$ cat config.mk
export PLATFORM = ihp-sg13g2
export DESIGN_NAME = if_stage
export DESIGN_NICKNAME = d
export VERILOG_FILES = /design/src/rtl/riscv_pkg.sv /design/src/rtl/pc_reg.sv /design/src/rtl/if_stage.sv
export SDC_FILE = /design/constraint.sdc
export NUM_CORES = 1
export LEC_CHECK = 0
export BUFFER_PORTS_ARGS = -buffer_cell sg13g2_buf_2
export CORE_ASPECT_RATIO = 2
export CORE_MARGIN = 20
export CORE_UTILIZATION = 50
export CTS_BUF_LIST = sg13g2_buf_8
export CTS_CLUSTER_SIZE = 5
export DETAILED_ROUTE_END_ITERATION = 8
export GPL_ROUTABILITY_DRIVEN = 1
export PLACE_DENSITY = 0.75
export SYNTH_ARGS = -nofsm -noshare
export SYNTH_HDL_FRONTEND = slang
export SYNTH_SLANG_ARGS = --single-unit
export TNS_END_PERCENT = 1
$ cat constraint.sdc
create_clock -name clk -period 1.9 [get_ports clk]
set_clock_uncertainty 0.05 [all_clocks]
set_input_delay 0.19 -clock clk [delete_from_list [all_inputs] [get_ports clk]]
set_output_delay 0.19 -clock clk [all_outputs]
set_load 0.02 [all_outputs]
$ cat src/rtl/riscv_pkg.sv
// Shared RISC-V front-end definitions: fetch constants, IF state encoding,
// the IF/ID pipeline record and the fetch alignment helper.
package riscv_pkg;

    localparam int unsigned PC_WIDTH   = 32;
    localparam int unsigned INST_WIDTH = 32;

    localparam logic [PC_WIDTH-1:0]   RESET_VECTOR = 32'h0000_0000;
    localparam logic [INST_WIDTH-1:0] NOP_INST     = 32'h0000_0013; // addi x0,x0,0

    typedef enum logic [0:0] {
        RUN  = 1'b0,
        TRAP = 1'b1
    } if_state_t;

    // IF/ID pipeline record as seen by the decoder.
    typedef struct packed {
        logic                  valid;
        logic [PC_WIDTH-1:0]   pc;
        logic [PC_WIDTH-1:0]   pc4;
        logic [INST_WIDTH-1:0] inst;
    } ifid_t;

    // A fetch address is legal only on a 4-byte boundary.
    function automatic logic is_word_aligned(input logic [1:0] low_bits);
        return (low_bits == 2'b00);
    endfunction

endpackage

$ cat src/rtl/pc_reg.sv
// Program counter register with its next-PC mux (redirect / pc+4 / hold)
// and the alignment check on the redirect target.
module pc_reg
    import riscv_pkg::*;
#(
    parameter int unsigned        PC_WIDTH     = riscv_pkg::PC_WIDTH,
    parameter logic [PC_WIDTH-1:0] RESET_VECTOR = riscv_pkg::RESET_VECTOR
) (
    input  logic                clk,
    input  logic                rst,
    input  logic                advance_i,
    input  logic                load_i,
    input  logic [PC_WIDTH-1:0] target_i,
    output logic [PC_WIDTH-1:0] pc_o,
    output logic [PC_WIDTH-1:0] pc_plus4_o,
    output logic                target_misaligned_o
);

    localparam logic [PC_WIDTH-1:0] PC_STEP = PC_WIDTH'(3'd4);

    logic [PC_WIDTH-1:0] pc_q;
    logic [PC_WIDTH-1:0] pc_d;

    // Sequential increment wraps naturally at the top of the address space.
    assign pc_plus4_o          = pc_q + PC_STEP;
    assign target_misaligned_o = ~is_word_aligned(target_i[1:0]);
    assign pc_o                = pc_q;

    // Next-PC select: a load (only ever an aligned target) beats advance, else hold.
    always_comb begin
        pc_d = pc_q;
        if (load_i) begin
            pc_d = target_i;
        end else if (advance_i) begin
            pc_d = pc_plus4_o;
        end else begin
            pc_d = pc_q;
        end
    end

    // PC register with synchronous reset to the reset vector.
    always_ff @(posedge clk) begin
        if (rst) begin
            pc_q <= RESET_VECTOR;
        end else begin
            pc_q <= pc_d;
        end
    end

endmodule

$ cat src/rtl/if_stage.sv
// Instruction-fetch stage: drives the PC into the asynchronous instruction
// memory, captures word+PC into IF/ID, handles stall, redirect/flush and
// traps misaligned redirect targets so memory only ever sees aligned PCs.
module if_stage
    import riscv_pkg::*;
#(
    parameter int unsigned          PC_WIDTH     = riscv_pkg::PC_WIDTH,
    parameter int unsigned          INST_WIDTH   = riscv_pkg::INST_WIDTH,
    parameter logic [PC_WIDTH-1:0]   RESET_VECTOR = riscv_pkg::RESET_VECTOR,
    parameter logic [INST_WIDTH-1:0] NOP_INST     = riscv_pkg::NOP_INST
) (
    input  logic                  clk,
    input  logic                  rst,
    output logic [PC_WIDTH-1:0]   pc_o,
    input  logic [INST_WIDTH-1:0] inst_i,
    input  logic                  stall_i,
    input  logic                  redirect_i,
    input  logic [PC_WIDTH-1:0]   redirect_pc_i,
    output logic                  ifid_valid_o,
    output logic [PC_WIDTH-1:0]   ifid_pc_o,
    output logic [PC_WIDTH-1:0]   ifid_pc4_o,
    output logic [INST_WIDTH-1:0] ifid_inst_o,
    output logic                  trap_o,
    output logic [PC_WIDTH-1:0]   trap_pc_o,
    output logic [31:0]           fetch_cnt_o
);

    if_state_t             state_q;
    logic                  ifid_valid_q;
    logic [PC_WIDTH-1:0]   ifid_pc_q;
    logic [PC_WIDTH-1:0]   ifid_pc4_q;
    logic [INST_WIDTH-1:0] ifid_inst_q;
    logic                  trap_q;
    logic [PC_WIDTH-1:0]   trap_pc_q;
    logic [31:0]           fetch_cnt_q;

    logic [PC_WIDTH-1:0]   pc_s;
    logic [PC_WIDTH-1:0]   pc_plus4_s;
    logic                  misaligned_s;
    logic                  load_s;
    logic                  advance_s;

    pc_reg #(
        .PC_WIDTH     (PC_WIDTH),
        .RESET_VECTOR (RESET_VECTOR)
    ) u_pc_reg (
        .clk                 (clk),
        .rst                 (rst),
        .advance_i           (advance_s),
        .load_i              (load_s),
        .target_i            (redirect_pc_i),
        .pc_o                (pc_s),
        .pc_plus4_o          (pc_plus4_s),
        .target_misaligned_o (misaligned_s)
    );

    // PC control: aligned redirects load in either state; only RUN advances, and only when free.
    always_comb begin
        load_s    = redirect_i & ~misaligned_s;
        advance_s = 1'b0;
        case (state_q)
            RUN:     advance_s = ~redirect_i & ~stall_i;
            TRAP:    advance_s = 1'b0;
            default: advance_s = 1'b0;
        endcase
    end

    // Fetch FSM with IF/ID register, trap registers and delivered-instruction counter.
    always_ff @(posedge clk) begin
        if (rst) begin
            state_q      <= RUN;
            ifid_valid_q <= 1'b0;
            ifid_pc_q    <= {PC_WIDTH{1'b0}};
            ifid_pc4_q   <= {PC_WIDTH{1'b0}};
            ifid_inst_q  <= NOP_INST;
            trap_q       <= 1'b0;
            trap_pc_q    <= {PC_WIDTH{1'b0}};
            fetch_cnt_q  <= 32'd0;
        end else begin
            case (state_q)
                RUN: begin
                    if (redirect_i) begin
                        // Flush the wrong-path word; pc fields keep their last value.
                        ifid_valid_q <= 1'b0;
                        ifid_inst_q  <= NOP_INST;
                        if (misaligned_s) begin
                            state_q   <= TRAP;
                            trap_q    <= 1'b1;
                            trap_pc_q <= redirect_pc_i;
                        end
                    end else if (!stall_i) begin
                        ifid_valid_q <= 1'b1;
                        ifid_pc_q    <= pc_s;
                        ifid_pc4_q   <= pc_plus4_s;
                        ifid_inst_q  <= inst_i;
                        fetch_cnt_q  <= fetch_cnt_q + 32'd1;
                    end
                end
                TRAP: begin
                    if (redirect_i) begin
                        if (misaligned_s) begin
                            trap_pc_q <= redirect_pc_i;
                        end else begin
                            state_q <= RUN;
                            trap_q  <= 1'b0;
                        end
                    end
                end
                default: begin
                    state_q      <= RUN;
                    ifid_valid_q <= 1'b0;
                    ifid_inst_q  <= NOP_INST;
                end
            endcase
        end
    end

    assign pc_o         = pc_s;
    assign ifid_valid_o = ifid_valid_q;
    assign ifid_pc_o    = ifid_pc_q;
    assign ifid_pc4_o   = ifid_pc4_q;
    assign ifid_inst_o  = ifid_inst_q;
    assign trap_o       = trap_q;
    assign trap_pc_o    = trap_pc_q;
    assign fetch_cnt_o  = fetch_cnt_q;

endmodule

$ cat ihp-sg13g2_excerpts/config.mk
# Some lines of ihp-sg13g2/config.mk
# A value set with ?= is a default, which the design's own settings replace.
export DONT_USE_CELLS += \
sg13g2_lgcp_1 \
sg13g2_sighold \
sg13g2_slgcp_1 \
sg13g2_dfrbp_2
export MIN_ROUTING_LAYER    ?= Metal2
export MAX_ROUTING_LAYER    ?= Metal5
$ cat ihp-sg13g2_excerpts/tech.lef
# Some lines of ihp-sg13g2/lef/sg13g2_tech.lef
LAYER Metal2
  TYPE ROUTING ;
  DIRECTION VERTICAL ;
  PITCH 0.48 ;
  WIDTH 0.20 ;
END Metal2
LAYER Metal3
  TYPE ROUTING ;
  DIRECTION HORIZONTAL ;
  PITCH 0.42 ;
  WIDTH 0.20 ;
END Metal3
LAYER Metal4
  TYPE ROUTING ;
  DIRECTION VERTICAL ;
  PITCH 0.48 ;
  WIDTH 0.20 ;
END Metal4
LAYER Metal5
  TYPE ROUTING ;
  DIRECTION HORIZONTAL ;
  PITCH 0.42 ;
  WIDTH 0.20 ;
END Metal5
# Some lines of ihp-sg13g2/lef/sg13g2_stdcell.lef
SITE CoreSite
  CLASS CORE ;
  SIZE 0.48 BY 3.78 ;
END CoreSite
$ cat ihp-sg13g2_excerpts/setRC.tcl
# Some lines of ihp-sg13g2/setRC.tcl
# kohm/um and pF/um, for estimates until the routed wires are extracted.
set_layer_rc -layer Metal2 -resistance 2.53519E-03 -capacitance 1.69121E-04
set_layer_rc -layer Metal3 -resistance 1.54329E-03 -capacitance 1.82832E-04
set_layer_rc -layer Metal4 -resistance 6.31424E-04 -capacitance 1.66454E-04
set_layer_rc -layer Metal5 -resistance 6.84051E-04 -capacitance 8.57431E-05
set_wire_rc -signal -resistance 2.07259E-03 -capacitance 1.73072E-04
set_wire_rc -clock -resistance 2.48603E-03 -capacitance 1.44812E-04
$ cat ihp-sg13g2_excerpts/cells.lib
/* An excerpt, not the whole library; the values are those that the flow read. Cells: for some kinds
   of gate, the type with the most total area after synthesis of run 1. Some cells of the worst
   setup path after synthesis of run 1 are included. Delay tables are given for some arcs of that
   path. Where several tables fit an arc's edges, the slowest sets its delay; tables that set no
   delay on this path are left out. Further tables are examples, with their first few index points
   only. Other cells, attributes and tables are omitted. */
/* ihp-sg13g2/lib/sg13g2_stdcell_typ_1p20V_25C.lib */
library (sg13g2_stdcell_typ_1p20V_25C) {
  delay_model : table_lookup;
  capacitive_load_unit (1,pf);
  leakage_power_unit : "1pW";
  time_unit : "1ns";
  voltage_unit : "1V";
  nom_temperature : 25;
  nom_voltage : 1.2;
  operating_conditions (sg13g2_stdcell_typ_1p20V_25C) {
    process : 1;
    temperature : 25;
    voltage : 1.2;
  }
  power_lut_template (POWER_7x7ds1) {
    variable_1 : input_transition_time;
    variable_2 : total_output_net_capacitance;
  }
  lu_table_template (TIMING_DELAY_7x7ds1) {
    variable_1 : input_net_transition;
    variable_2 : total_output_net_capacitance;
  }
  power_lut_template (passive_POWER_7x1ds1) {
    variable_1 : input_transition_time;
  }
  cell (sg13g2_a21oi_1) {
    area : 9.072;
    cell_leakage_power : 114.477;
    pin (Y) {
      direction : "output";
      function : "!((A1*A2)+B1)";
    }
    pin (A1) {
      direction : "input";
      capacitance : 0.00301392;
      rise_capacitance : 0.00298592;
      fall_capacitance : 0.00304192;
    }
    pin (A2) {
      direction : "input";
      capacitance : 0.00304949;
      rise_capacitance : 0.00309582;
      fall_capacitance : 0.00300316;
    }
    pin (B1) {
      direction : "input";
      capacitance : 0.00287829;
      rise_capacitance : 0.0029488;
      fall_capacitance : 0.00280779;
    }
  }
  cell (sg13g2_dfrbpq_1) {
    area : 48.9888;
    cell_leakage_power : 510.516;
    pin (Q) {
      direction : "output";
      function : "IQ";
      timing () {
        related_pin : "CLK";
        timing_sense : non_unate;
        timing_type : rising_edge;
        cell_rise (TIMING_DELAY_7x7ds1) {
          index_1 ("0.0186, 0.0966, 0.174, 0.3294, 0.6408, 1.263, 2.5074");
          index_2 ("0.001, 0.0234, 0.039, 0.0648, 0.108, 0.18, 0.3");
          values ( \
            "0.156312, 0.221556, 0.264872, 0.336742, 0.456284, 0.655461, 0.98727", \
            "0.193883, 0.259702, 0.303134, 0.374646, 0.494267, 0.693571, 1.02603", \
            "0.219552, 0.28525, 0.328671, 0.400172, 0.519756, 0.718981, 1.05283", \
            "0.258003, 0.323679, 0.367198, 0.438686, 0.558207, 0.75734, 1.0894", \
            "0.313349, 0.378983, 0.422406, 0.494019, 0.613563, 0.812697, 1.14462", \
            "0.389671, 0.455303, 0.498808, 0.570266, 0.689911, 0.889149, 1.22102", \
            "0.492522, 0.55849, 0.601935, 0.673454, 0.793027, 0.992345, 1.32417" \
          );
        }
      }
    }
    pin (CLK) {
      direction : "input";
      capacitance : 0.00276968;
      rise_capacitance : 0.00296935;
      fall_capacitance : 0.00253673;
      internal_power () {
        rise_power (passive_POWER_7x1ds1) {
          index_1 ("0.0186, 0.0966");
          values ( \
            "0.0110468, 0.0106605" \
          );
        }
      }
    }
    pin (D) {
      direction : "input";
      capacitance : 0.00141962;
      rise_capacitance : 0.00140953;
      fall_capacitance : 0.00142972;
    }
    pin (RESET_B) {
      direction : "input";
      capacitance : 0.00508666;
      rise_capacitance : 0.00509659;
      fall_capacitance : 0.00507838;
    }
    ff (IQ,IQN) {
      clear : "RESET_B'";
      clocked_on : "CLK";
      next_state : "D";
    }
  }
  cell (sg13g2_nand2_1) {
    area : 7.2576;
    cell_leakage_power : 81.2456;
    pin (Y) {
      direction : "output";
      function : "!(A*B)";
      internal_power () {
        related_pin : "B";
        rise_power (POWER_7x7ds1) {
          index_1 ("0.0186, 0.0966");
          index_2 ("0.001, 0.0234");
          values ( \
            "0.00191815, 0.00206323", \
            "0.00176814, 0.00192937" \
          );
        }
      }
    }
    pin (A) {
      direction : "input";
      capacitance : 0.00288593;
      rise_capacitance : 0.00292764;
      fall_capacitance : 0.00284422;
    }
    pin (B) {
      direction : "input";
      capacitance : 0.00297812;
      rise_capacitance : 0.00309603;
      fall_capacitance : 0.0028602;
    }
  }
  cell (sg13g2_nand4_1) {
    area : 10.8864;
    pin (Y) {
      direction : "output";
      function : "!(A*B*C*D)";
      timing () {
        related_pin : "C";
        timing_sense : negative_unate;
        timing_type : combinational;
        cell_fall (TIMING_DELAY_7x7ds1) {
          index_1 ("0.0186, 0.0966, 0.174, 0.3294, 0.6408, 1.263, 2.5074");
          index_2 ("0.001, 0.0234, 0.039, 0.0648, 0.108, 0.18, 0.3");
          values ( \
            "0.0791897, 0.257114, 0.379621, 0.581898, 0.920276, 1.48483, 2.42468", \
            "0.10484, 0.287102, 0.410026, 0.612881, 0.951772, 1.51633, 2.45636", \
            "0.122763, 0.31317, 0.436788, 0.639716, 0.978718, 1.5433, 2.48382", \
            "0.149237, 0.359991, 0.487556, 0.692292, 1.03187, 1.59691, 2.53813", \
            "0.184844, 0.43981, 0.57861, 0.793643, 1.13878, 1.70466, 2.64554", \
            "0.231357, 0.56474, 0.728882, 0.968928, 1.3381, 1.91894, 2.86522", \
            "0.305536, 0.750595, 0.96008, 1.24848, 1.67121, 2.30329, 3.28792" \
          );
        }
      }
    }
    pin (A) {
      direction : "input";
      capacitance : 0.00287103;
      rise_capacitance : 0.00290247;
      fall_capacitance : 0.00283958;
    }
    pin (B) {
      direction : "input";
      capacitance : 0.00301034;
      rise_capacitance : 0.00310698;
      fall_capacitance : 0.00291369;
    }
    pin (C) {
      direction : "input";
      capacitance : 0.00302907;
      rise_capacitance : 0.00313842;
      fall_capacitance : 0.00291972;
    }
    pin (D) {
      direction : "input";
      capacitance : 0.00299934;
      rise_capacitance : 0.00312127;
      fall_capacitance : 0.00287742;
    }
  }
  cell (sg13g2_xor2_1) {
    area : 14.5152;
    pin (X) {
      direction : "output";
      function : "(A^B)";
      timing () {
        related_pin : "B";
        timing_sense : positive_unate;
        timing_type : combinational;
        when : "!A";
        cell_fall (TIMING_DELAY_7x7ds1) {
          index_1 ("0.0186, 0.0966, 0.174, 0.3294, 0.6408, 1.263, 2.5074");
          index_2 ("0.001, 0.0234, 0.039, 0.0648, 0.108, 0.18, 0.3");
          values ( \
            "0.0809645, 0.141876, 0.177067, 0.234528, 0.330408, 0.490294, 0.756544", \
            "0.112178, 0.174534, 0.210026, 0.267472, 0.363279, 0.522967, 0.78912", \
            "0.133433, 0.197358, 0.233275, 0.290774, 0.386687, 0.546587, 0.812502", \
            "0.163567, 0.230612, 0.266597, 0.324382, 0.420676, 0.5805, 0.846538", \
            "0.203263, 0.277128, 0.313833, 0.37142, 0.467291, 0.6271, 0.893498", \
            "0.253888, 0.337879, 0.376417, 0.43392, 0.530161, 0.689753, 0.955462", \
            "0.313236, 0.417072, 0.460775, 0.52154, 0.618794, 0.779204, 1.04564" \
          );
        }
      }
    }
    pin (A) {
      direction : "input";
      capacitance : 0.00574527;
      rise_capacitance : 0.00581365;
      fall_capacitance : 0.00567688;
    }
    pin (B) {
      direction : "input";
      capacitance : 0.00513561;
      rise_capacitance : 0.00521677;
      fall_capacitance : 0.00505445;
    }
  }
}
; ---- Word-level counts from Yosys, hierarchy flattened
; Index checks and enable logic that the tools add are counted.
[totals]
regBits = 195
in_bits = 68
output_inout_bits = 194
word_cells = 46
[classes]
addsub = 2
n_eq_ne = 5
n_mux = 18
n_bitwise = 6
n_reduce_logical = 6
[op_table]
columns = op, n
row1 = $mux 32, 6
row2 = $add 32x1->32 const B, 1
row3 = $add 32x3->32 const B, 1
row4 = $mux 1, 9
row5 = $ne 2x2->1 const B, 3
row6 = $pmux 1 s2, 3
row7 = $ne 2x1->1 const B, 2
row8 = $not 1->1, 4
row9 = $reduce_and 2->1, 2
row10 = $reduce_and 4->1, 1
row11 = $reduce_and 3->1, 1
row12 = $and 1x1->1, 2
row13 = $logic_not 2->1, 1
row14 = $reduce_bool 2->1, 1

; ---- Depth between registers and ports, before layout
; Gate-level depths: netlist of run 1.
[depth]
ltp_word = 5
mapped_depth = 8
ltp_nobuf = 5

; ---- Hierarchy
; From an unflattened synthesis of run 1, not the netlist that was laid out.
[hier_totals]
hier_cells = 1067
area_unflattened_um2 = 17683.7
[modules_own_cells]
columns = mod, n_inst, cells_each, area_per_inst_um2
row1 = if_stage, 1, 727, 12830.2
row2 = pc_reg, 1, 340, 4853.5

; ---- Worst setup path before layout of run 1
; OpenSTA, ideal clock, no wires.
[synth_timing]
kind = register -> register
startpoint = register u_pc_reg.pc_q[8] (netlist: u_pc_reg.pc_o[8])
endpoint = register ifid_pc4_q[29] (netlist: ifid_pc4_o[29])
arrival_time_ns = 1.306
t_required_ns = 1.728
setup_slack_ns = 0.422
stages_incl_launch_ff = 9
synth_period_minus_slack_ns = 1.478
cell_sequence = dfrbpq_1 > buf_4 > nand4_1 > buf_4 > nor4_2 > buf_8 > nand3_1 > xor2_1 > a21oi_2
[synth_via]
elab_chain_cells = 1
[synth_rtl]
columns = element, line_no
row1 = "start, declared", pc_reg.sv:21  ; logic [PC_WIDTH-1:0] pc_q;
row2 = "start signal, assigned", pc_reg.sv:46  ; pc_q <= pc_d;
row3 = $add 32x3->32, pc_reg.sv:25  ; assign pc_plus4_o = pc_q + PC_STEP;
row4 = "end signal, assigned", if_stage.sv:74  ; ifid_pc4_q <= {PC_WIDTH{1'b0}};
row5 = "end signal, assigned", if_stage.sv:94  ; ifid_pc4_q <= pc_plus4_s;
row6 = "end, declared", if_stage.sv:31  ; logic [PC_WIDTH-1:0] ifid_pc4_q;
; No other way between the ends.
; A chain may end at the register's enable or synchronous reset.

; ---- Worst setup path after layout of run 1
[layout_timing]
startpoint = register u_pc_reg.pc_q[4] (netlist: u_pc_reg.pc_o[4])
endpoint = register u_pc_reg.pc_q[18] (netlist: u_pc_reg.pc_o[18])
[layout_via]
elab_chain_cells = 3
[layout_rtl]
columns = element, line_no
row1 = $add 32x3->32, pc_reg.sv:25
row2 = $mux 32, pc_reg.sv:34  ; end else if (advance_i) begin
row3 = $mux 32, pc_reg.sv:32  ; if (load_i) begin
; No other way between the ends. The select of a mux whose other input is x is not followed.

; ---- Cells and area after synthesis of run 1, for the excerpt's cell types
[synth_cells_by_type]
columns = lib_cell, n, total_area_um2
row1 = dfrbpq_1, 189, 9258.9
row2 = nand2_1, 156, 1132.2
row3 = a21oi_1, 123, 1115.9
row4 = xor2_1, 30, 435.5
row5 = nand4_1, 26, 283.0
row6 = other types (28), 446, 4265.7
row7 = total, 970, 16491.1

; ---- Worst setup path after synthesis of run 1, arc by arc
; OpenSTA, ideal clock, no wires.
[synth_launch]
kind = register -> register
launch_clk_at_ns = 0.0000
[synth_path_arcs]
columns = lib_cell, pins, edges, in_slew_ns, load_cap_pF, arc_delay_ns, out_arrival_ns
row1 = dfrbpq_1, CLK to Q, rise to rise, 0.0000, 0.0239, 0.2137, 0.2137
row2 = buf_4, A to X, rise to rise, 0.1050, 0.0236, 0.1346, 0.3483
row3 = nand4_1, C to Y, rise to fall, 0.0438, 0.0036, 0.1078, 0.4562
row4 = buf_4, A to X, fall to fall, 0.0847, 0.0204, 0.1077, 0.5639
row5 = nor4_2, B to Y, fall to rise, 0.0325, 0.0315, 0.2942, 0.8581
row6 = buf_8, A to X, rise to rise, 0.3264, 0.0361, 0.1683, 1.0264
row7 = nand3_1, C to Y, rise to fall, 0.0447, 0.0050, 0.0906, 1.1170
row8 = xor2_1, B to X, fall to fall, 0.0782, 0.0060, 0.1186, 1.2356
row9 = a21oi_2, A2 to Y, fall to rise, 0.0703, 0.0014, 0.0705, 1.3061
[synth_capture]
arrival_time_ns = 1.3061
t_required_ns = 1.7278
setup_slack_ns = 0.4216

==> key figures, run 1 <==
Drt
  • First-pass detailed-route iteration total: 5
  • WL final: 41.6 mm
  • Residual DRC: 0
  • Final antenna-violating net count: 0
  • Wire length per cell: 27.4 µm
  • DR vias/cell: 5.51
  • DR iter-0 viols: 448
  • Vias: 8379

Cells and area
  • Commonest non-fill, non-tap cell in the layout: buf_2
  • Commonest cells after routing, fill and taps aside: buf_2 (261), dfrbpq_1 (189), tiehi (189), nand2_1 (156), a21oi_1 (123)
  • Area delta synth->final: 32.5%
  • Share of layout cells above drive strength 1: 0.211
  • Number of diodes: 0
  • Final nets: 1587

Worst setup path
  • Critical Path Stages: 6
  • Critical-path maximum fanout: 8
  • R2r worst-path depth: 6
  • WS Path Type: flop to flop
  • CP max stage delay: 0.45 ns
  • Critical path, cell by cell: nand4_1, buf_1, nor4_1, a21oi_1, o21ai_1, a21oi_1
  • Critical path capture point type: flop
  • Most numerous cell on the critical path: a21oi_1
  • Worst Path Required: 2.03 ns
  • Worst path arrival time: 1.85 ns
  • Reg-to-reg setup timing slack: 0.18 ns
  • CP startpoint kind: flop
  • Number of buffer and inverter stages on the critical path: 1
  • CP delay by family, top: simple AND/OR/NAND/NOR gates
  • Slowest cell on crit path: nor4_1

Clock tree
  • CTS sink cnt: 189
  • Max Root-Sink Buffers: 3
  • Root Driver: buf_8
  • Insertion delay to the later sink of the worst-skew pair: 0.31 ns
  • Post-CTS setup buffers: 0
  • Clk slew on worst S/H paths: 0.03 ns
  • Num CTS Buffers: 49
  • Htree depth: 5
  • CTS tree: built

Placement
  • DP HPWL: 33.4 mm
  • IO Port Bufs: 255
  • Routability Congestion: 0.583

Logic synthesis
  • Cells after synthesis: 970
  • Top cells by area, synth: dfrbpq_1 (56%), nand2_1 (6.9%), a21oi_1 (6.8%)
  • Cell taking the most area after synthesis: dfrbpq_1
  • Top_reg_cell synth: dfrbpq_1
  • Count of unique library cells instantiated by Yosys: 33
  • Sequential share of the synthesized area: 0.561
  • Synthesized cell area: 16500 µm²
  • Yosys warning total: 1
  • Share of the synthesized area in the top cell type: 0.561
  • Syn Area/Cell: 17.0 µm²
  • Seq cells post-synth: 189

Power and ir drop
  • Power per standard cell area: 424 nW/µm²
  • Leak: 783 nW
  • Max IR drop VDD: 37500 µV

GRT
  • Overflow after GRT: 0
  • Vias in the first global route: 8266
  • Initial antenna violation count: 0
  • First-pass GRT wire length: 61.6 mm
  • GRT Total Usage: 0.111
  • Largest net degree at the start of global routing: 17

Run status
  • Status: finished with violations
  • Failing checks: max-fanout violations

Worst hold path
  • Class of the worst hold path: primary input to flop
  • Worst hold stages: 3

STA
  • Pins over their fanout limit: 1
  • RSZ-0062 raised after global routing: no
  • Post-route minimum period: 1.72 ns
  • Slew @ Worst Pin: 0.502 ns
  • Worst slew margin: 0.800
  • Pins over their slew limit: 0
  • Final setup viols: 0
  • Fin crit share: 0.903
  • WHS: 0.0215 ns
  • Final hold viol count: 0
  • Setup TNS: 0 ns
  • Fmax: 583 MHz

Floorplanning
  • Row count: 67
  • Num ports: 262
  • CORE AREA: 32500 µm²
  • Initial Util: 0.508
  • Height of the die: 297 µm
  • Die width: 168 µm
  • Tap Cells: 0
  • Die Area: 50000 µm²

Flow run
  • Max-Cap Viols: 0
[routing by layer]
metal | share of wire | global-route usage | wire (µm) | up-vias
Metal5 | 0 | 0 | 0 | -
Metal4 | 0.037 | 0.00333 | 1530 | 0
Metal1 | - | - | - | 4367
Metal3 | 0.42 | 0.160 | 17600 | 212
Metal2 | 0.54 | 0.295 | 22500 | 3800
[Yosys cell counts (6+ instances only)]
master    instances
dfrbpq_1        189
nand2_1         156
a21oi_1         123
nor2_1           97
buf_1            76
a22oi_1          47
o21ai_1          47
xor2_1           30
nand3_1          29
nand4_1          26
xnor2_1          18
inv_1            15
nor3_1           15
buf_4            10
and4_1            9
and2_1            8
and3_1            8
nand2b_1          7
nor2b_1           7
buf_2             6
mux2_1            6
nor4_1            6
[cell families after synthesis]
| group | after synthesis | synth area share |
|---|---|---|
| other cells | 2 | 0.000880 |
| flops | 189 | 0.561 |
| mux | 6 | 0.00660 |
| compound gates | 231 | 0.136 |
| simple gates | 382 | 0.195 |
| buf+inv | 112 | 0.0577 |
| xor+xnor | 48 | 0.0422 |
[sequential cells by signal (all words and copies together), names as in the netlist]
register,cells
ifid_valid_o,1
ifid_inst_o,32
u_pc_reg.pc_o,30
state_q,1
ifid_pc4_o,30
trap_pc_o,32
ifid_pc_o,30
trap_o,1
fetch_cnt_o,32
[power breakdown]
| group | total (mW) | internal [mW] | switching (mW) |
|---|---|---|---|
| sequential | 5.59 | 5.54 | 0.0568 |
| combinational | 0.647 | 0.234 | 0.413 |
| clock | 3.03 | 1.89 | 1.14 |
[repair_timing]
action                     in CTS  in global routing
setup endpoints to repair       0                  0
hold buffers                   17                 10
hold endpoints to repair       17                 10
gates resized for setup         0                  0
[worst reg2reg max path, stage delays in order, from the launching register on]
cell and delay, ns:
dfrbpq_1 0.29, nand4_1 0.23, buf_1 0.17, nor4_1 0.45, a21oi_1 0.17, o21ai_1 0.15, a21oi_1 0.09
[stage by stage]
stage	area [µm²]	power (mW)	util	setup slack, ns	std cells
after floorplan	17900	5.98	-	0.422	1163
after global placement	20200	6.24	0.623	0.272	1441
after detailed placement	20200	6.25	0.623	0.239	1441
after CTS	21700	9.28	0.668	0.217	1510
after global routing	21800	9.54	0.673	0.0578	1520
final	21800	9.27	0.673	0.184	1520
[cell type report]
type,instances,area [µm²]
clock buffer,49,1160
clock inverter,3,16.3
fill,1620,10600
inverter,15,81.6
multi-input combinational,667,6270
sequential,189,9260
tie,195,1420
timing repair buffer,402,3650
[final timing paths]
kind	to	startpoint
setup / recovery	u_pc_reg.pc_o[18]	u_pc_reg.pc_o[4]
hold / removal	trap_pc_o[10]	redirect_pc_i[10]
setup reg to reg	u_pc_reg.pc_o[18]	u_pc_reg.pc_o[4]
hold reg to reg	ifid_pc_o[10]	ifid_pc_o[10]
Note: power is estimated with default switching activity, not from simulation.
==> run 2: changes to the inputs <==
--- a/config.mk
+++ b/config.mk
@@ -6,4 +6,5 @@
 export NUM_CORES = 1
 export LEC_CHECK = 0
+export ABC_AREA = 1
 export BUFFER_PORTS_ARGS = -buffer_cell sg13g2_buf_2
 export CORE_ASPECT_RATIO = 2
@@ -14,5 +15,6 @@
 export DETAILED_ROUTE_END_ITERATION = 8
 export GPL_ROUTABILITY_DRIVEN = 1
-export PLACE_DENSITY = 0.75
+export PLACE_DENSITY = 0.77
+export SETUP_SLACK_MARGIN = 0.1
 export SYNTH_ARGS = -nofsm -noshare
 export SYNTH_HDL_FRONTEND = slang
==> constraint.sdc (replaced) <==
create_clock -name clk -period 1.9 [get_ports clk]
set_clock_uncertainty 0.05 [all_clocks]
set_input_delay 0.285 -clock clk [delete_from_list [all_inputs] [get_ports clk]]
set_output_delay 0.285 -clock clk [all_outputs]
set_load 0.02 [all_outputs]
==> run 2 against run 1 <==
  * The flow finishes with violations (max-fanout violations, negative setup slack)
  * First-iteration DRC count down 18%
  * Count of clock-buffer cells in the layout unchanged
  * Die area down 7.3%
  * Critical path type unchanged
  * Largest cell class unchanged
  * Wire length down 14%
==> key figures, run 2 <==
Run status
  • Status: finished with violations
  • Failing checks: max-fanout violations, negative setup slack

Logic synthesis
  • Yosys warning total: 1 (unchanged)
  • Post-synthesis compound-gate area fraction: 0.173 (+0.0363)
  • Syn Area/Cell: 17.0 µm² (about the same)
  • Top_reg_cell synth: dfrbpq_1
  • Mux share of post-synthesis cell area: 0 (-0.00660)
  • Synthesized cell area: 15000 µm² (-8.9%)
  • Count of unique library cells instantiated by Yosys: 29 (-12%)
  • Simple-Gate Fraction of Synth Area: 0.139 (-0.0560)
  • Top-count cell post-synth: dfrbpq_1
  • XOR/XNOR Fraction of Synth Area: 0.00386 (-0.0384)
  • Share of the synthesized area in the top cell type: 0.616 (+0.0548)
  • Cells after synthesis: 884 (-8.9%)
  • Seq cells post-synth: 189 (unchanged)
  • Largest family of logic cells by synthesized area: compound AO/OA/AOI/OAI gates
  • Post-synth top cells: dfrbpq_1 (189), a21oi_1 (137), inv_1 (101)
  • Sequential share of the synthesized area: 0.616 (+0.0548)
  • Top cells by area, synth: dfrbpq_1 (62%), a21oi_1 (8.3%), o21ai_1 (4.5%)
  • Cell taking the most area after synthesis: dfrbpq_1

STA
  • Final hold viol count: 0 (unchanged)
  • Pins over their fanout limit: 1 (unchanged)
  • Setup TNS: -2.73 ns (-2.73 ns)
  • Final setup viols: 18 (+18)
  • Fin crit share: 1.15 (+0.246)
  • WHS: 0.104 ns (+0.0823 ns)
  • Pins over their slew limit: 0 (unchanged)
  • RSZ-0062 raised after global routing: yes
  • Final worst slack: -0.284 ns (-0.468 ns)
  • Worst slew margin: 0.817 (+0.0175)
  • Post-route minimum period: 2.18 ns (+0.468 ns)
  • Fmax: 458 MHz (-21%)
  • Slew @ Worst Pin: 0.458 ns (-0.0438 ns)

Drt
  • DR vias/cell: 5.21 (-5.5%)
  • Vias: 7557 (-9.8%)
  • Final antenna-violating net count: 0 (unchanged)
  • DR iter-0 viols: 369 (-18%)
  • First-pass detailed-route iteration total: 4 (-1)
  • Residual DRC: 0 (unchanged)
  • WL final: 35.9 mm (-14%)
  • Wire length per cell: 24.7 µm (-9.7%)

GRT
  • Overflow after GRT: 0 (unchanged)
  • Vias in the first global route: 7690 (-7.0%)
  • GRT Total Usage: 0.104 (-0.00661)
  • Largest net degree at the start of global routing: 17 (unchanged)
  • Initial antenna violation count: 0 (unchanged)
  • First-pass GRT wire length: 54.1 mm (-12%)

Clock tree
  • Insertion delay to the later sink of the worst-skew pair: 0.31 ns (about the same)
  • CTS tree: built
  • Num CTS Buffers: 49 (unchanged)
  • Hold_buf cts: 0 (-17)
  • Root Driver: buf_8
  • Max Root-Sink Buffers: 3 (unchanged)
  • CTS sink cnt: 189 (unchanged)
  • Htree depth: 5 (unchanged)
  • Clk slew on worst S/H paths: 0.03 ns (about the same)

Power and ir drop
  • Power per standard cell area: 455 nW/µm² (+7.3%)
  • Leak: 680 nW (-13%)
  • Power, Total: 9.34 mW (+0.71%)
  • Max IR drop VDD: 13100 µV (-65%)

Cells and area
  • Util after Layout: 0.693 (+0.0196)
  • Share of layout cells above drive strength 1: 0.231 (+0.0197)
  • Commonest cells after routing, fill and taps aside: buf_2 (259), tiehi (189), dfrbpq_1 (187), a21oi_1 (137), buf_1 (119)
  • Multi-input combinational cell area: 4770 µm² (-24%)
  • Fin area: 20500 µm² (-6.1%)
  • Final nets: 1518 (-4.3%)
  • Post-route insts no fill: 1451 (-4.5%)
  • Register cell area after layout: 9260 µm² (about the same)
  • Number of diodes: 0 (unchanged)
  • # fillers: 1477 (-8.8%)
  • Commonest non-fill, non-tap cell in the layout: buf_2
  • Area delta synth->final: 36.5%

Worst setup path
  • WS Path Type: flop to flop
  • R2r worst-path depth: 15 (+9)
  • CP startpoint kind: flop
  • Critical path capture point type: flop
  • Critical-path maximum fanout: 4 (-4)
  • Number of buffer and inverter stages on the critical path: 1 (unchanged)
  • CP max stage delay: 0.20 ns (-0.25 ns)
  • Critical path, cell by cell: nand2_2, nor3_2, nand4_1, buf_2, nor3_2, nand4_1, nor3_2, nand4_1, nor3_2, nand4_1, nor3_2, nand2_2, nand2_2, nand3_1, a21oi_1
  • Worst r2r src: u_pc_reg.pc_o[3]
  • Worst Path Required: 2.03 ns (about the same)
  • Reg-to-reg setup timing slack: -0.28 ns (-0.47 ns)
  • R2r endpoint: u_pc_reg.pc_o[30]
  • Most numerous cell on the critical path: nor3_2
  • Slowest cell on crit path: nand4_1
  • CP delay by family, top: simple AND/OR/NAND/NOR gates
  • Worst path arrival time: 2.31 ns (+0.46 ns)

Placement
  • IO Port Bufs: 255 (unchanged)
  • DP HPWL: 29.5 mm (-12%)
  • Place WS: -0.289 ns (-0.528 ns)
  • Placed cell areas: 19300 µm² (-4.6%)
  • Routability Congestion: 0.566 (-3.0%)
  • Cells after DPL: 1399 (-2.9%)

Worst hold path
  • Class of the worst hold path: primary input to flop
  • Worst hold stages: 3 (unchanged)
  • Min-Delay Startpoint: redirect_pc_i[30]
  • Hold Path End: trap_pc_o[30]

Floorplanning
  • Die Area: 46400 µm² (-7.3%)
  • Row count: 64 (-4.5%)
  • Initial Util: 0.507 (-0.000658)
  • Num ports: 262 (unchanged)
  • Die width: 163 µm (-3.5%)
  • Height of the die: 285 µm (-3.9%)
  • CORE AREA: 29600 µm² (-8.8%)
  • Tap Cells: 0 (unchanged)

Flow run
  • Max-Cap Viols: 0 (unchanged)
==> run 2: worst register-to-register path, stage by stage (launching register included) <==
cell,delay (ns)
dfrbpq_2,0.19
nand2_2,0.06
nor3_2,0.10
nand4_1,0.12
buf_2,0.11
nor3_2,0.10
nand4_1,0.18
nor3_2,0.13
nand4_1,0.17
nor3_2,0.13
nand4_1,0.20
nor3_2,0.19
nand2_2,0.09
nand2_2,0.04
nand3_1,0.12
a21oi_1,0.09
==> run 2: worst max path at each step <==
stage,start,end,slack (ns),cells past startpoint
after floorplan,u_pc_reg.pc_o[2],ifid_pc4_o[30],-0.36,14
after global placement,u_pc_reg.pc_o[4],ifid_pc4_o[30],-0.18,15
after detailed placement,u_pc_reg.pc_o[3],ifid_pc4_o[30],-0.29,15
after CTS,u_pc_reg.pc_o[3],ifid_pc4_o[30],-0.30,15
after global routing,u_pc_reg.pc_o[3],ifid_pc4_o[29],-0.50,15
final,u_pc_reg.pc_o[3],u_pc_reg.pc_o[30],-0.28,15
==> run 2: logic make-up (layout without fill, tap and decap cells) <==
| group | after synthesis | count (layout) |
|---|---|---|
| other | 2 | 195 |
| AO/OA/AOI/OAI | 272 | 272 |
| XOR/XNOR | 4 | 4 |
| flip-flops | 189 | 189 |
| buffers and inverters | 163 | 537 |
| AND/OR/NAND/NOR | 254 | 254 |
==> run 2: repair_timing <==
action | in CTS | in global routing
gates resized for setup | 5 | 6
setup endpoints to repair | 20 | 30
setup buffers | 0 | 0
==> run 2: power by group <==
part / internal, mW / switching (mW) / total, mW
Clock: 1.89 / 1.11 / 3.00
Sequential: 5.59 / 0.0651 / 5.65
Combinational: 0.237 / 0.445 / 0.682
==> run 2: area by class of cell <==
type | count | share of cell area
tie | 195 | 0.0690
clock buffer | 49 | 0.0563
timing repair buffer | 383 | 0.162
multi-input combinational | 530 | 0.232
inverter | 102 | 0.0275
clock inverter | 3 | 0.000796
sequential | 189 | 0.452
==> run 2: layer usage <==
layer	vias to the layer above	routed length, µm	GRT usage
Metal1	4076	-	-
Metal2	3344	19400	0.268
Metal3	137	15700	0.160
Metal4	0	774	0.000586
Metal5	-	0	0
==> run 3: changes to the inputs <==
clock period = 2.8 ns   (was 1.9 ns; I/O delays follow)
==> run 3 against run 2 <==
  * The flow finishes with violations (max-fanout violations)
  * Worst setup slack better by 0.67 ns
  * Worst hold slack better by 0.13 ns
  * Non-clock buffer count down 42
  * Final area down 2.0%
  * Critical path depth up 1
  * Largest cell class unchanged
  * Highest routed layer unchanged
==> key figures, run 3 (same netlist as run 2, synthesis figures left out) <==
Worst setup path
  • Worst path arrival time: 2.54 ns (+0.23 ns)
  • Slowest cell on crit path: dfrbpq_1
  • Critical-path maximum fanout: 5 (+1)
  • Reg-to-reg setup timing slack: 0.38 ns (+0.67 ns)
  • R2r worst-path depth: 16 (+1)
  • CP startpoint kind: flop
  • WS Path Type: flop to flop
  • Critical path, cell by cell: nand2_2, nor3_2, nand4_1, nor3_2, nand4_1, nor3_2, nand4_1, buf_4, nor3_2, nand4_1, buf_4, nor3_2, nand2_2, nand2_1, nand3_1, a21oi_1
  • Worst Path Required: 2.92 ns (+0.89 ns)
  • Most numerous cell on the critical path: nor3_2
  • R2r endpoint: u_pc_reg.pc_o[31]
  • Critical path capture point type: flop
  • CP max stage delay: 0.24 ns (+0.04 ns)
  • Worst r2r src: u_pc_reg.pc_o[2]

GRT
  • Overflow after GRT: 0 (unchanged)
  • Vias in the first global route: 7565 (-1.6%)
  • First-pass GRT wire length: 53.2 mm (-1.7%)
  • GRT Total Usage: 0.102 (-0.00238)
  • Initial antenna violation count: 0 (unchanged)
  • Largest net degree at the start of global routing: 17 (unchanged)

Clock tree
  • Clk slew on worst S/H paths: 0.03 ns (about the same)
  • Insertion delay to the later sink of the worst-skew pair: 0.31 ns (about the same)
  • Root Driver: buf_8
  • Max Root-Sink Buffers: 3 (unchanged)
  • Hold_buf cts: 0 (unchanged)
  • CTS tree: built
  • Num CTS Buffers: 49 (unchanged)
  • Htree depth: 5 (unchanged)
  • CTS sink cnt: 189 (unchanged)

STA
  • Post-route minimum period: 2.42 ns (+0.234 ns)
  • Fin crit share: 0.863 (-0.286)
  • Slew @ Worst Pin: 0.432 ns (-0.0259 ns)
  • Setup TNS: 0 ns (+2.73 ns)
  • RSZ-0062 raised after global routing: no
  • Final hold viol count: 0 (unchanged)
  • Pins over their fanout limit: 1 (unchanged)
  • Pins over their slew limit: 0 (unchanged)
  • Worst slew margin: 0.828 (+0.0103)
  • Final worst slack: 0.382 ns (+0.666 ns)
  • Fmax: 414 MHz (-9.7%)
  • Final setup viols: 0 (-18)

Power and ir drop
  • Max IR drop VDD: 4550 µV (-65%)
  • Power, Total: 6.32 mW (-32%)
  • Leak: 692 nW (+1.8%)
  • Power per standard cell area: 314 nW/µm² (-31%)

Flow run
  • Max-Cap Viols: 0 (unchanged)

Floorplanning
  • CORE AREA: 29600 µm² (unchanged)
  • Row count: 64 (unchanged)
  • Height of the die: 285 µm (unchanged)
  • Die Area: 46400 µm² (unchanged)
  • Tap Cells: 0 (unchanged)
  • Num ports: 262 (unchanged)
  • Die width: 163 µm (unchanged)
  • Initial Util: 0.507 (unchanged)

Cells and area
  • Commonest non-fill, non-tap cell in the layout: buf_2
  • Util after Layout: 0.679 (-0.0137)
  • Share of layout cells above drive strength 1: 0.227 (-0.00376)
  • Number of diodes: 0 (unchanged)
  • Final nets: 1476 (-2.8%)
  • Multi-input combinational cell area: 4740 µm² (-0.53%)
  • # fillers: 1532 (+3.7%)
  • Area delta synth->final: 33.8%
  • Register cell area after layout: 9260 µm² (about the same)
  • Commonest cells after routing, fill and taps aside: buf_2 (258), dfrbpq_1 (189), tiehi (189), a21oi_1 (137), inv_1 (104)

Drt
  • Residual DRC: 0 (unchanged)
  • First-pass detailed-route iteration total: 4 (unchanged)
  • DR iter-0 viols: 388 (+5.1%)
  • WL final: 35.3 mm (-1.6%)
  • DR vias/cell: 5.28 (+1.4%)
  • Final antenna-violating net count: 0 (unchanged)
  • Wire length per cell: 25.1 µm (+1.3%)
  • Vias: 7443 (-1.5%)

Worst hold path
  • Worst hold stages: 1 (-2)
  • Hold Path End: fetch_cnt_o[31]
  • Min-Delay Startpoint: fetch_cnt_o[31]
  • Class of the worst hold path: flop to flop

Run status
  • Failing checks: max-fanout violations
  • Status: finished with violations

Placement
  • Place WS: 0.221 ns (+0.510 ns)
  • IO Port Bufs: 255 (unchanged)
  • Routability Congestion: 0.574 (+1.4%)
  • DP HPWL: 28.8 mm (-2.3%)
[run 3: cell types whose count changed in the layout (fill, tap and decap cells not counted), moves of 3 or more]
cell	change
buf_1	-38
buf_8	-5
nand2_1	+4
nand2_2	-4
nor2_1	+3
nor2_2	-3
[run 3: area by class of cell]
class | instances | share of cell area
Sequential cell | 189 | 0.461
Inverter | 102 | 0.0279
Clock inverter | 3 | 0.000812
Multi-Input combinational cell | 530 | 0.236
Timing Repair Buffer | 341 | 0.147
Clock buffer | 49 | 0.0575
Tie cell | 195 | 0.0704
[run 3: per-layer routing]
metal,vias to the layer above,GRT usage,routed length (µm)
Metal1,3989,-,-
Metal3,135,0.158,15800
Metal4,0,0.00166,827
Metal5,-,0,0
Metal2,3319,0.258,18700
[run 3: how the worst max path moves through the flow]
stage	start	endpoint
final	u_pc_reg.pc_o[2]	u_pc_reg.pc_o[31]
after global routing	u_pc_reg.pc_o[2]	u_pc_reg.pc_o[30]
after CTS	u_pc_reg.pc_o[2]	u_pc_reg.pc_o[31]
after detailed placement	redirect_i	fetch_cnt_o[28]
after global placement	redirect_i	fetch_cnt_o[26]
after floorplan	u_pc_reg.pc_o[2]	ifid_pc4_o[30]
[run 3: report_power, final]
group / switching [mW] / internal, mW / total (mW)
Sequential: 0.0465 / 3.79 / 3.84
Clock: 0.753 / 1.28 / 2.04
Combinational: 0.297 / 0.148 / 0.445
Total: 1.10 / 5.22 / 6.32
[run 3: critical path: cells and delay by family, from the launching register on]
kind | cells | cell delay [ns]
buf+inv | 2 | 0.23
compound gates | 1 | 0.09
flops | 1 | 0.24
simple gates | 13 | 1.67
[run 3: what timing repair did]
action	CTS	global route
setup endpoints to repair	0	8
setup buffers	0	3
resized for setup	0	0
[run 3: stage by stage]
stage / hold slack (ns) / area (µm²) / instances
finish: 0.238 / 20100 / 1409
global route: 0.215 / 20100 / 1409
CTS: 0.216 / 20100 / 1406
detailed placement: 0.229 / 18900 / 1354
global placement: 0.227 / 18900 / 1354
floorplan: 0.225 / 16400 / 1077
